## src/rtl/interp_by4.sv

```systemverilog
// Upsample-by-4 linear interpolator: each accepted sample yields four outputs
// ramping from the previous sample to the new one (or a zero-order hold).
module interp_by4 #(
    parameter int DATA_W = 8,
    parameter int INTERP = 1
) (
    input  logic              CLKin,
    input  logic              reset,
    input  logic [DATA_W-1:0] data_in,
    input  logic              data_valid,
    output logic              data_ready,
    output logic [DATA_W-1:0] data_out,
    output logic              data_valid_out,
    input  logic              data_ready_in,
    output logic              busy
);

    typedef enum logic {IDLE, EMIT} state_t;

    state_t            state;
    logic [1:0]        phase;
    logic              primed;
    logic [DATA_W-1:0] base;
    logic [DATA_W-1:0] target;
    logic [DATA_W-1:0] last;

    logic              in_acc;
    logic              out_acc;
    logic [DATA_W-1:0] new_base;
    logic [DATA_W-1:0] sel_base;
    logic [DATA_W-1:0] sel_target;
    logic [1:0]        sel_phase;
    logic [2:0]        mult;
    logic signed [DATA_W:0]   diff;
    logic signed [DATA_W+2:0] prod;
    logic signed [DATA_W+2:0] step;
    logic signed [DATA_W+2:0] sum;
    logic [2:0]        unused_sum_hi;
    logic [DATA_W-1:0] next_out;

    // Ready in the final phase lets a new sample load on the same edge the
    // last output of the current ramp is taken, so the stream has no bubble.
    assign data_ready = (state == IDLE) || (phase == 2'd3 && data_ready_in);
    assign in_acc     = data_valid && data_ready;
    assign out_acc    = data_valid_out && data_ready_in;
    assign busy       = (state == EMIT);
    assign new_base   = primed ? last : data_in;

    // One shared interpolation datapath: either the first point of a new ramp
    // or the next point of the current one.
    always_comb begin
        sel_base   = in_acc ? new_base : base;
        sel_target = in_acc ? data_in : target;
        sel_phase  = in_acc ? 2'd0 : phase + 2'd1;
        mult       = {1'b0, sel_phase} + 3'd1;
        diff       = $signed({1'b0, sel_target}) - $signed({1'b0, sel_base});
        prod       = {{2{diff[DATA_W]}}, diff} * {{DATA_W{1'b0}}, mult};
        step       = prod >>> 2;
        sum        = $signed({3'b000, sel_base}) + step;
        next_out   = (INTERP != 0) ? sum[DATA_W-1:0] : sel_target;
    end

    // The result is bounded by base and target, so the top bits carry nothing.
    assign unused_sum_hi = sum[DATA_W+2:DATA_W];

    always_ff @(posedge CLKin) begin
        if (reset) begin
            state          <= IDLE;
            phase          <= 2'd0;
            primed         <= 1'b0;
            base           <= '0;
            target         <= '0;
            last           <= '0;
            data_out       <= '0;
            data_valid_out <= 1'b0;
        end else if (in_acc) begin
            base           <= new_base;
            target         <= data_in;
            last           <= data_in;
            primed         <= 1'b1;
            phase          <= 2'd0;
            state          <= EMIT;
            data_out       <= next_out;
            data_valid_out <= 1'b1;
        end else if (out_acc) begin
            if (phase == 2'd3) begin
                data_valid_out <= 1'b0;
                state          <= IDLE;
            end else begin
                phase    <= phase + 2'd1;
                data_out <= next_out;
            end
        end
    end

endmodule

```

## config.mk

```make
export PLATFORM = asap7
export DESIGN_NAME = interp_by4
export DESIGN_NICKNAME = d
export VERILOG_FILES = /design/src/rtl/interp_by4.sv
export SDC_FILE = /design/constraint.sdc
export NUM_CORES = 1
export LEC_CHECK = 0
export BUFFER_PORTS_ARGS = -buffer_cell BUFx2_ASAP7_75t_R
export CORE_ASPECT_RATIO = 1.2
export CORE_MARGIN = 1
export CORE_UTILIZATION = 56
export CORNER = BC
export DETAILED_ROUTE_END_ITERATION = 6
export PLACE_DENSITY = 0.79
export SLEW_MARGIN = 20
export SYNTH_ARGS = -nofsm -noshare
export SYNTH_HDL_FRONTEND = slang
export SYNTH_SLANG_ARGS = --single-unit
```

## constraint.sdc

```tcl
# times in ps, capacitances in fF
create_clock -name CLKin -period 635 [get_ports CLKin]
set_clock_uncertainty 15 [all_clocks]
set_input_delay 127 -clock CLKin [delete_from_list [all_inputs] [get_ports CLKin]]
set_output_delay 127 -clock CLKin [all_outputs]
set_load 0.5 [all_outputs]
```

==> results of run 1 <==
-- where the power goes --
part           switching [uW]  internal [uW]  total [uW]
registers                8.92            101         110
clock network            29.5           23.3        52.8
logic                     109            127         236
-- cell usage after synthesis --
library cell | n | share of area [%]
BUFx6f | 4 | 1.2
AOI21x1 | 5 | 1.2
DFFHQNx1 | 36 | 22
XOR2x1 | 2 | 0.75
INVx1 | 41 | 3.8
AND4x2 | 1 | 0.25
NAND2x1 | 32 | 6.0
AO222x2 | 1 | 0.37
AO32x1 | 4 | 1.0
AO31x2 | 2 | 1.0
OAI22x1 | 1 | 0.31
MAJx2 | 6 | 1.7
AND3x1 | 9 | 1.7
FAx1 | 7 | 3.1
OA21x2 | 13 | 2.8
OR4x1 | 7 | 1.5
OR4x2 | 1 | 0.25
XNOR2x1 | 3 | 1.1
XOR2x2 | 11 | 3.8
OAI21x1 | 9 | 2.2
OR2x2 | 4 | 0.75
AO22x1 | 1 | 0.28
OA31x2 | 1 | 0.47
NAND3x1 | 2 | 0.69
OR5x1 | 1 | 0.25
AND2x2 | 32 | 6.0
AO21x1 | 22 | 4.1
OA211x2 | 23 | 5.7
NOR3x1 | 3 | 1.0
OR3x1 | 15 | 2.8
XNOR2x2 | 19 | 6.5
AO221x1 | 5 | 1.6
NOR2x1 | 19 | 3.6
NAND2x2 | 2 | 0.62
BUFx3 | 3 | 0.56
BUFx2 | 13 | 2.0
OR2x6 | 1 | 0.37
AOI211x1 | 12 | 4.5
AND4x1 | 5 | 1.1
AO211x2 | 1 | 0.50
-- final timing paths --
path	from	end	slack, ps	depth (start not counted)
max	data_valid	data_out[7]	37	23
min	last[1]	last[1]	25	1
min reg2reg	last[1]	last[1]	25	1
max reg2reg	busy	data_out[7]	77	22
-- state kept, by name, summed over array words and instances, names as in the netlist --
register,cells
base,8
busy,1
data_out,8
last,8
phase,2
primed,1
target,8
-- stage by stage --
| step | total power [uW] | hold WS, ps |
|---|---|---|
| 3_3_place_gp | 346 | 25.0 |
| 6_report | 398 | 24.9 |
| 4_1_cts | 399 | 25.3 |
| 3_5_place_dp | 349 | 24.0 |
| 5_1_grt | 412 | 26.2 |
| 2_1_floorplan | 328 | 22.9 |
-- area by class of cell --
cell class | count | area, um^2 | share of cell area (%)
Multi-Input combinational cell | 282 | 32.7 | 64.8
Tap cell | 72 | 2.10 | 4.16
Timing Repair Buffer | 34 | 2.71 | 5.37
Inverter | 41 | 1.79 | 3.55
Sequential cell | 36 | 10.5 | 20.8
Clock buffer | 7 | 0.671 | 1.33
-- routing by layer --
layer	up-vias	track usage [%]	routed length [um]
M1	1323	-	-
M2	1774	17.1	299
M3	145	18.1	430
M4	17	1.79	59
M5	0	1.82	16
M6	0	0	0
M7	-	0	0
-- critical path, cell delays in order --
cell	delay, ps
BUFx2	18
NAND2x2	17
OAI21x1	19
OA211x2	31
AO21x1	18
AND2x2	16
FAx1	19
INVx1	9
MAJx2	21
OAI21x1	13
XNOR2x2	32
OA211x2	27
AO221x1	29
FAx1	37
INVx1	15
FAx1	21
FAx1	33
FAx1	18
INVx1	14
MAJx2	19
AND3x1	22
OA21x2	18
OA31x2	19
-- kinds of logic after synthesis --
| logic type | Yosys count |
|---|---|
| and+or+nand+nor | 134 |
| AOI/OAI and AO/OA | 100 |
| buffers and inverters | 61 |
| DFF | 36 |
| xor gates and xnor gates | 35 |
| adders and majority gates | 13 |
==> flow_summary_export.csv, run 1 <==
group,metric,value,unit
status,status,"finished, final reports clean",
yosys,synth-seq-cells,36,
yosys,syn_inst,379,
clock_network,cts.repair.resized,0,
timing,finalWorstSetupSlack,36.9,ps
placed_design,dpl_worst_slack,-7.58,ps
grt,grt_first_pass_wirelength,1.35,mm
setup_path,startpoint_type,"primary input",
detailed_routing,via_count,3259,
timing,fin_crit,598,ps
placed_design,placed_cell_area,49.8,um^2
yosys,synth_cell_types,40,
layout,final_common_cell,"INVx1",
clock_network,holdBufCountCts,0,
layout,finalNetCount,419,
layout,area_growth,7.89,%
floorplanning,rows,36,
clock_network,cts_tree,"done",
yosys,synth-adder-area-share,4.74,%
placed_design,dp.cells,465,
clock_network,clk_latency,39,ps
timing,relSlewSlack,68.8,%
layout,fin_area,50.5,um^2
floorplanning,die_w,10.3,um
yosys,seq_area_frac_synth,22.4,%
layout,final_core_util,62.4,%
detailed_routing,routedWlPerCell,1.70,um
pwr,powerDensity,7890,nW/um^2
setup_path,arrival,614,ps
floorplanning,start_util,57.9,%
yosys,syn_area_per_cell,0.123,um^2
setup_path,path_class,"in2reg",
setup_path,required,650,ps
yosys,yosysWarnings,1,
floorplanning,ios,23,
timing,tightest_slew,99.9,ps
yosys,synth.net_count,398,
yosys,yosys.area_share.simple,26.8,%
hold_path,hold_class,"reg2reg",
clock_network,clock_path_buffers,2,
detailed_routing,drt_iter0_markers,52,
setup_path,critPathCaptureType,"flop",
layout,final_cell_mix,"INVx1 (41), DFFHQNx1 (36), NAND2x1 (32), AND2x2 (32), BUFx2 (28)",
clock_network,cts_setup_buffers,0,
timing,slew_violations,0,
grt,grt_pass1_vias,3098,
pwr,leakage,0.0331,uW
timing,rsz0062_at_grt,"false",
layout,fillerInstances,455,
floorplanning,die_h,12.0,um
detailed_routing,drc,0,
timing,fmax,1670,MHz
yosys,synth-compound-area-share,26.2,%
floorplanning,coreArea,80.8,um^2
detailed_routing,via_per_inst,6.90,
timing,setup_viol,0,
timing,hold_viol_final,0,
pwr,ir_drop,1.51,mV
job,maxCapViolCount,0,
clock_network,htree_levels,2,
detailed_routing,antenna_left,0,
layout,drive_above_1_share,39.8,%
layout,instances_no_fill,472,
grt,track_usage,8.08,%
layout,num_antenna_cells,0,
clock_network,cts.sinks,36,
clock_network,clk_pin_slew,25,ps
placed_design,routabilityCongestion,0.557,
floorplanning,die_area,124,um^2
clock_network,cts-root-buf,"BUFx2",
setup_path,cp_max_fo,7,
yosys,synth_xor_area_share,12.2,%
grt,grt-ovfl-total,0,
placed_design,io_buffer_count,22,
detailed_routing,wirelength,804,um
clock_network,cts_inserted_buffers,5,
timing,timing.final.crit_share,94.2,%
yosys,synth_comb_area_leader,"simple AND/OR/NAND/NOR gates",
timing,fin_setup_tns,0,ps
detailed_routing,dr.pass1.iters,2,
placed_design,dp.final_hpwl,633,um
yosys,synth_area,46.8,um^2
grt,grt_start_max_net_pins,28,
Note: power is estimated with default switching activity, not from simulation.
==> inputs of run 2 (changes only) <==
==> constraint.sdc (replaced) <==
# times in ps, capacitances in fF
create_clock -name CLKin -period 635 [get_ports CLKin]
set_clock_uncertainty 15 [all_clocks]
set_input_delay 95.25 -clock CLKin [delete_from_list [all_inputs] [get_ports CLKin]]
set_output_delay 95.25 -clock CLKin [all_outputs]
set_load 0.5 [all_outputs]
==> run 2 against run 1 <==
  * Core utilization down 0.94 points
  * Total power down 1.4%
  * Maximum frequency rose by 3.2%
  * Combinational power fell by 2%
  * Critical path depth stayed put
  * Hold slack improved by 1.4 ps
  * Sequential power about the same
  * Design area down 1.5%
  * Global-route usage decreased by 0.13 points
  * Die area did not move
  * Register-to-register slack worse by 11 ps
  * Largest cell class unchanged
  * Largest power group unchanged
  * Highest routed layer unchanged
==> flow_summary_export.csv, run 2 (synthesis gave the netlist of run 1 again) <==
group,metric,value,unit
setup_path,required,650,ps
setup_path,slowest_stage,"FAx1",
layout,final_common_cell,"INVx1",
floorplanning,ios,23,
setup_path,ff2ff_setup_slack,66,ps
pwr,powerDensity,7900,nW/um^2
setup_path,cp.depth,23,
clock_network,cts.sinks,36,
detailed_routing,drc,0,
setup_path,rr_endpoint,"data_out[7]",
layout,final_cell_mix,"INVx1 (41), DFFHQNx1 (36), NAND2x1 (32), AND2x2 (32), BUFx2 (28)",
pwr,leakage,0.0324,uW
placed_design,dp.final_hpwl,637,um
layout,fillerInstances,443,
placed_design,io_buffer_count,22,
detailed_routing,drt_iter0_markers,45,
timing,tightest_slew,101,ps
timing,rsz0062_at_grt,"false",
grt,grt_first_pass_wirelength,1.34,mm
detailed_routing,via_count,3262,
setup_path,cp_top_family,"adder cells",
setup_path,path_class,"in2reg",
detailed_routing,routedWlPerCell,1.73,um
clock_network,cts_tree,"done",
grt,grt-ovfl-total,0,
clock_network,htree_levels,2,
layout,area_growth,6.26,%
detailed_routing,via_per_inst,7.03,
timing,fmax,1730,MHz
layout,finalNetCount,411,
layout,num_antenna_cells,0,
setup_path,crit_chain,"BUFx2 > NAND2x1 > OA21x2 > NOR2x1 > AO21x1 > AND2x2 > FAx1 > INVx1 > MAJx2 > OAI21x1 > XNOR2x2 > OA211x2 > AO221x1 > FAx1 > INVx1 > FAx1 > FAx1 > FAx1 > INVx1 > MAJx2 > AND3x1 > OA21x2 > OA31x2",
setup_path,arrival,595,ps
clock_network,cts_inserted_buffers,5,
clock_network,cts-root-buf,"BUFx2",
pwr,ir_drop,1.72,mV
grt,track_usage,7.95,%
floorplanning,rows,36,
grt,grt_pass1_vias,2983,
detailed_routing,wl_m3,426,um
clock_network,cts.repair.resized,0,
layout,drive_above_1_share,38.5,%
floorplanning,die_area,124,um^2
floorplanning,start_util,57.9,%
clock_network,holdBufCountCts,0,
timing,setup_viol,0,
detailed_routing,wirelength,801,um
setup_path,r2r-start,"busy",
setup_path,worst-path-buf-inv,4,
clock_network,clk_pin_slew,24,ps
timing,slew_violations,0,
clock_network,clock_path_buffers,2,
setup_path,critPathMostFrequentCell,"FAx1",
job,maxCapViolCount,0,
status,status,"finished, final reports clean",
setup_path,cp_slowest_stage_delay,38,ps
detailed_routing,wl_m2,293,um
setup_path,critPathCaptureType,"flop",
setup_path,cp-startpoint,"data_valid",
hold_path,hold_class,"reg2reg",
timing,timing.final.crit_share,91.3,%
timing,hold_slack,26.3,ps
detailed_routing,m4WireLength,65,um
detailed_routing,dr.pass1.iters,4,
timing,fin_crit,580,ps
setup_path,cp_max_fo,7,
timing,hold_viol_final,0,
setup_path,startpoint_type,"primary input",
timing,relSlewSlack,68.5,%
clock_network,cts_setup_buffers,0,
floorplanning,coreArea,80.8,um^2
setup_path,critPathCapture,"data_out[7]",
detailed_routing,antenna_left,0,
clock_network,clk_latency,38,ps
setup_path,rr_worst_depth,21,
floorplanning,die_h,12.0,um
timing,fin_setup_tns,0,ps
placed_design,routabilityCongestion,0.552,
grt,grt_start_max_net_pins,28,
floorplanning,die_w,10.3,um
[run 2: stage by stage]
| step | util (%) | cell area [um^2] | instances | power, uW | setup WS (ps) |
|---|---|---|---|---|---|
| after floorplan | - | 46.8 | 379 | 327 | 17.8 |
| after CTS | 61.5 | 49.7 | 464 | 394 | 59.6 |
| after global placement | 60.7 | 49.0 | 457 | 343 | 21.9 |
| final | 61.5 | 49.7 | 464 | 393 | 55.5 |
| after global routing | 61.5 | 49.7 | 464 | 406 | 39.3 |
| after detailed placement | 60.7 | 49.0 | 457 | 345 | 13.4 |
[run 2: worst register-to-register path, delay by kind of cell, from the launching register on]
family          cells  stage delay [ps]
simple gates        3               61
buf+inv             4               81
fa+ha+maj           6              148
xor+xnor            2               55
compound gates      6              144
flops               1               59
[run 2: how the worst min path moves through the flow]
stage                     slack (ps)  startpoint  endpoint  cells past startpoint
after detailed placement          26     last[1]   last[1]                      1
after floorplan                   23     last[1]   last[1]                      1
after CTS                         26     last[1]   last[1]                      1
after global routing              29     last[1]   last[1]                      1
final                             26     last[1]   last[1]                      1
after global placement            24     last[1]   last[1]                      1
[run 2: report_power, final]
| group | switching [uW] | leakage [uW] | total, uW | internal, uW |
|---|---|---|---|---|
| logic | 108 | 0.0261 | 231 | 124 |
| registers | 8.90 | 0.00580 | 110 | 101 |
| clock network | 28.4 | 0.000489 | 51.6 | 23.3 |
[run 2: final cells by class]
type | instances | area, um^2 | share of cell area (%)
Sequential cell | 36 | 10.5 | 21.1
Tap cell | 72 | 2.10 | 4.22
Multi-Input combinational cell | 282 | 32.7 | 65.8
Timing Repair Buffer | 26 | 1.95 | 3.93
Clock buffer | 7 | 0.671 | 1.35
Inverter | 41 | 1.79 | 3.61
[run 2: routing by layer]
| layer | GRT usage (%) | share of wire, % | up-vias |
|---|---|---|---|
| M7 | 0 | 0 | - |
| M6 | 0 | 0 | 0 |
| M5 | 1.65 | 1.7 | 0 |
| M4 | 1.76 | 8.1 | 19 |
| M3 | 17.3 | 53 | 164 |
| M2 | 17.5 | 37 | 1768 |
| M1 | - | - | 1311 |
==> inputs of run 3 (changes only) <==
--- a/config.mk
+++ b/config.mk
@@ -6,12 +6,15 @@
 export NUM_CORES = 1
 export LEC_CHECK = 0
 export BUFFER_PORTS_ARGS = -buffer_cell BUFx2_ASAP7_75t_R
+export CELL_PAD_IN_SITES_DETAIL_PLACEMENT = 1
+export CELL_PAD_IN_SITES_GLOBAL_PLACEMENT = 2
 export CORE_ASPECT_RATIO = 1.2
 export CORE_MARGIN = 1
-export CORE_UTILIZATION = 56
+export CORE_UTILIZATION = 36
 export CORNER = BC
 export DETAILED_ROUTE_END_ITERATION = 6
-export PLACE_DENSITY = 0.79
+export PLACE_DENSITY_LB_ADDON = 0.1
+export REMOVE_ABC_BUFFERS = 1
 export SLEW_MARGIN = 20
 export SYNTH_ARGS = -nofsm -noshare
 export SYNTH_HDL_FRONTEND = slang
==> run 3 against run 2 <==
  * Hold slack about the same
  * Die area increased by 45%
  * Design area increased by 2.0%
  * Non-clock buffer count unchanged
  * Critical endpoint unchanged
  * Final cell count up 4.1%
==> flow_summary_export.csv, run 3 (synthesis gave the netlist of run 1 again) <==
group,metric,value,unit
clock_network,cts-root-buf,"BUFx4",
timing,hold_viol_final,0,
grt,grt-ovfl-total,0,
layout,final_core_util,40.2,%
setup_path,crit_chain,"BUFx2 > NAND2x1 > OA21x2 > NOR2x1 > AO21x1 > AND2x2 > FAx1 > INVx1 > MAJx2 > OAI21x1 > XNOR2x2 > OA211x2 > AO221x1 > FAx1 > INVx1 > FAx1 > FAx1 > FAx1 > INVx1 > MAJx2 > AND3x1 > OA21x2 > OA31x2",
placed_design,io_buffer_count,22,
status,status,"finished, final reports clean",
setup_path,ff2ff_setup_slack,69,ps
detailed_routing,routedWlPerCell,1.95,um
job,maxCapViolCount,0,
grt,track_usage,6.62,%
clock_network,clk_pin_slew,19,ps
setup_path,required,655,ps
hold_path,hold_class,"reg2reg",
pwr,leakage,0.0329,uW
timing,slew_violations,0,
timing,timing.final.crit_share,90.8,%
floorplanning,start_util,37.1,%
setup_path,rr_worst_depth,22,
grt,grt_start_max_net_pins,28,
placed_design,routabilityCongestion,0.542,
placed_design,dp.final_hpwl,744,um
layout,num_antenna_cells,0,
clock_network,clk_latency,43,ps
setup_path,cp_max_fo,8,
timing,setup_viol,0,
timing,relSlewSlack,68.1,%
clock_network,cts_inserted_buffers,5,
pwr,powerDensity,8280,nW/um^2
floorplanning,coreArea,126,um^2
detailed_routing,m4WireLength,31,um
setup_path,rr_endpoint,"data_out[7]",
layout,drive_above_1_share,38.7,%
floorplanning,rows,45,
detailed_routing,dr.pass1.iters,4,
hold_path,min_to,"last[1]",
pwr,ir_drop,2.53,mV
floorplanning,ios,23,
clock_network,cts.repair.resized,0,
timing,tightest_slew,102,ps
floorplanning,die_h,14.5,um
floorplanning,die_w,12.4,um
setup_path,r2r-start,"busy",
timing,fin_crit,576,ps
detailed_routing,via_count,3203,
detailed_routing,drt_iter0_markers,46,
layout,seq_area,10.5,um^2
layout,finalNetCount,411,
timing,hold_slack,26.3,ps
hold_path,hp-start,"last[1]",
clock_network,clock_path_buffers,2,
setup_path,path_class,"in2reg",
layout,fillerInstances,806,
grt,grt_pass1_vias,3085,
detailed_routing,via_per_inst,6.63,
clock_network,cts_setup_buffers,0,
layout,area_growth,8.38,%
hold_path,min_path_cells,1,
detailed_routing,wl_m2,412,um
setup_path,arrival,596,ps
setup_path,startpoint_type,"primary input",
setup_path,critPathCaptureType,"flop",
setup_path,cp_slowest_stage_delay,37,ps
clock_network,cts.sinks,36,
layout,final_cell_mix,"INVx1 (41), DFFHQNx1 (36), NAND2x1 (32), AND2x2 (32)",
grt,grt_first_pass_wirelength,1.52,mm
layout,multi_input_area,32.7,um^2
pwr,power,420,uW
setup_path,slowest_stage,"FAx1",
detailed_routing,wirelength,944,um
detailed_routing,wl_m3,482,um
clock_network,htree_levels,2,
clock_network,holdBufCountCts,0,
detailed_routing,antenna_left,0,
detailed_routing,drc,0,
clock_network,cts_tree,"done",
timing,rsz0062_at_grt,"false",
timing,fmax,1740,MHz
floorplanning,die_area,180,um^2
layout,final_common_cell,"INVx1",
setup_path,critPathMostFrequentCell,"FAx1",
## run 3: metrics by stage
stage               instances  TNS, ps  setup WS, ps  instance area, um^2
floorplan                 359    -9.30         -9.30                 45.0
global route              483        0          41.7                 50.7
finish                    483        0          58.7                 50.7
global placement          475        0          15.1                 49.6
CTS                       483        0          58.6                 50.7
detailed placement        475        0          8.76                 49.6
## run 3: metal layers
layer	share of wire (%)	vias to the layer above	track usage, %
M3	51	66	13.8
M4	3.3	15	1.42
M1	-	1309	-
M7	0	-	0
M6	0	0	0
M5	1.8	0	1.61
M2	44	1813	15.1
## run 3: worst max-delay path by stage
stage / start / endpoint / slack (ps) / depth (start not counted)
after floorplan: data_ready_in / data_out[7] / -9 / 22
after global placement: data_valid / data_out[7] / 15 / 23
after global routing: data_valid / data_out[7] / 42 / 23
after CTS: data_valid / data_out[7] / 59 / 23
final: data_valid / data_out[7] / 59 / 23
after detailed placement: data_valid / data_out[7] / 9 / 23
## run 3: final cells by class
type	count	area share (%)
inverters	41	3.54
repair buffers	26	3.85
well taps	90	5.18
flip-flops and latches	36	20.7
multi-input cells	282	64.5
clock buffers	8	2.24
## run 3: critical path, delay by kind of cell
family                     cells  cell delay [ps]
xor gates and xnor gates       1               32
buffers and inverters          4               57
and+or+nand+nor                4               78
AOI/OAI and AO/OA              7              160
adders and majority gates      7              169
## run 3: report_power, final
part / switching [uW] / leakage [uW] / internal, uW / total, uW
Sequential: 8.92 / 0.00580 / 101 / 110
Clock: 32.0 / 0.000968 / 45.5 / 77.5
Combinational: 109 / 0.0261 / 124 / 232
Total: 150 / 0.0329 / 270 / 420
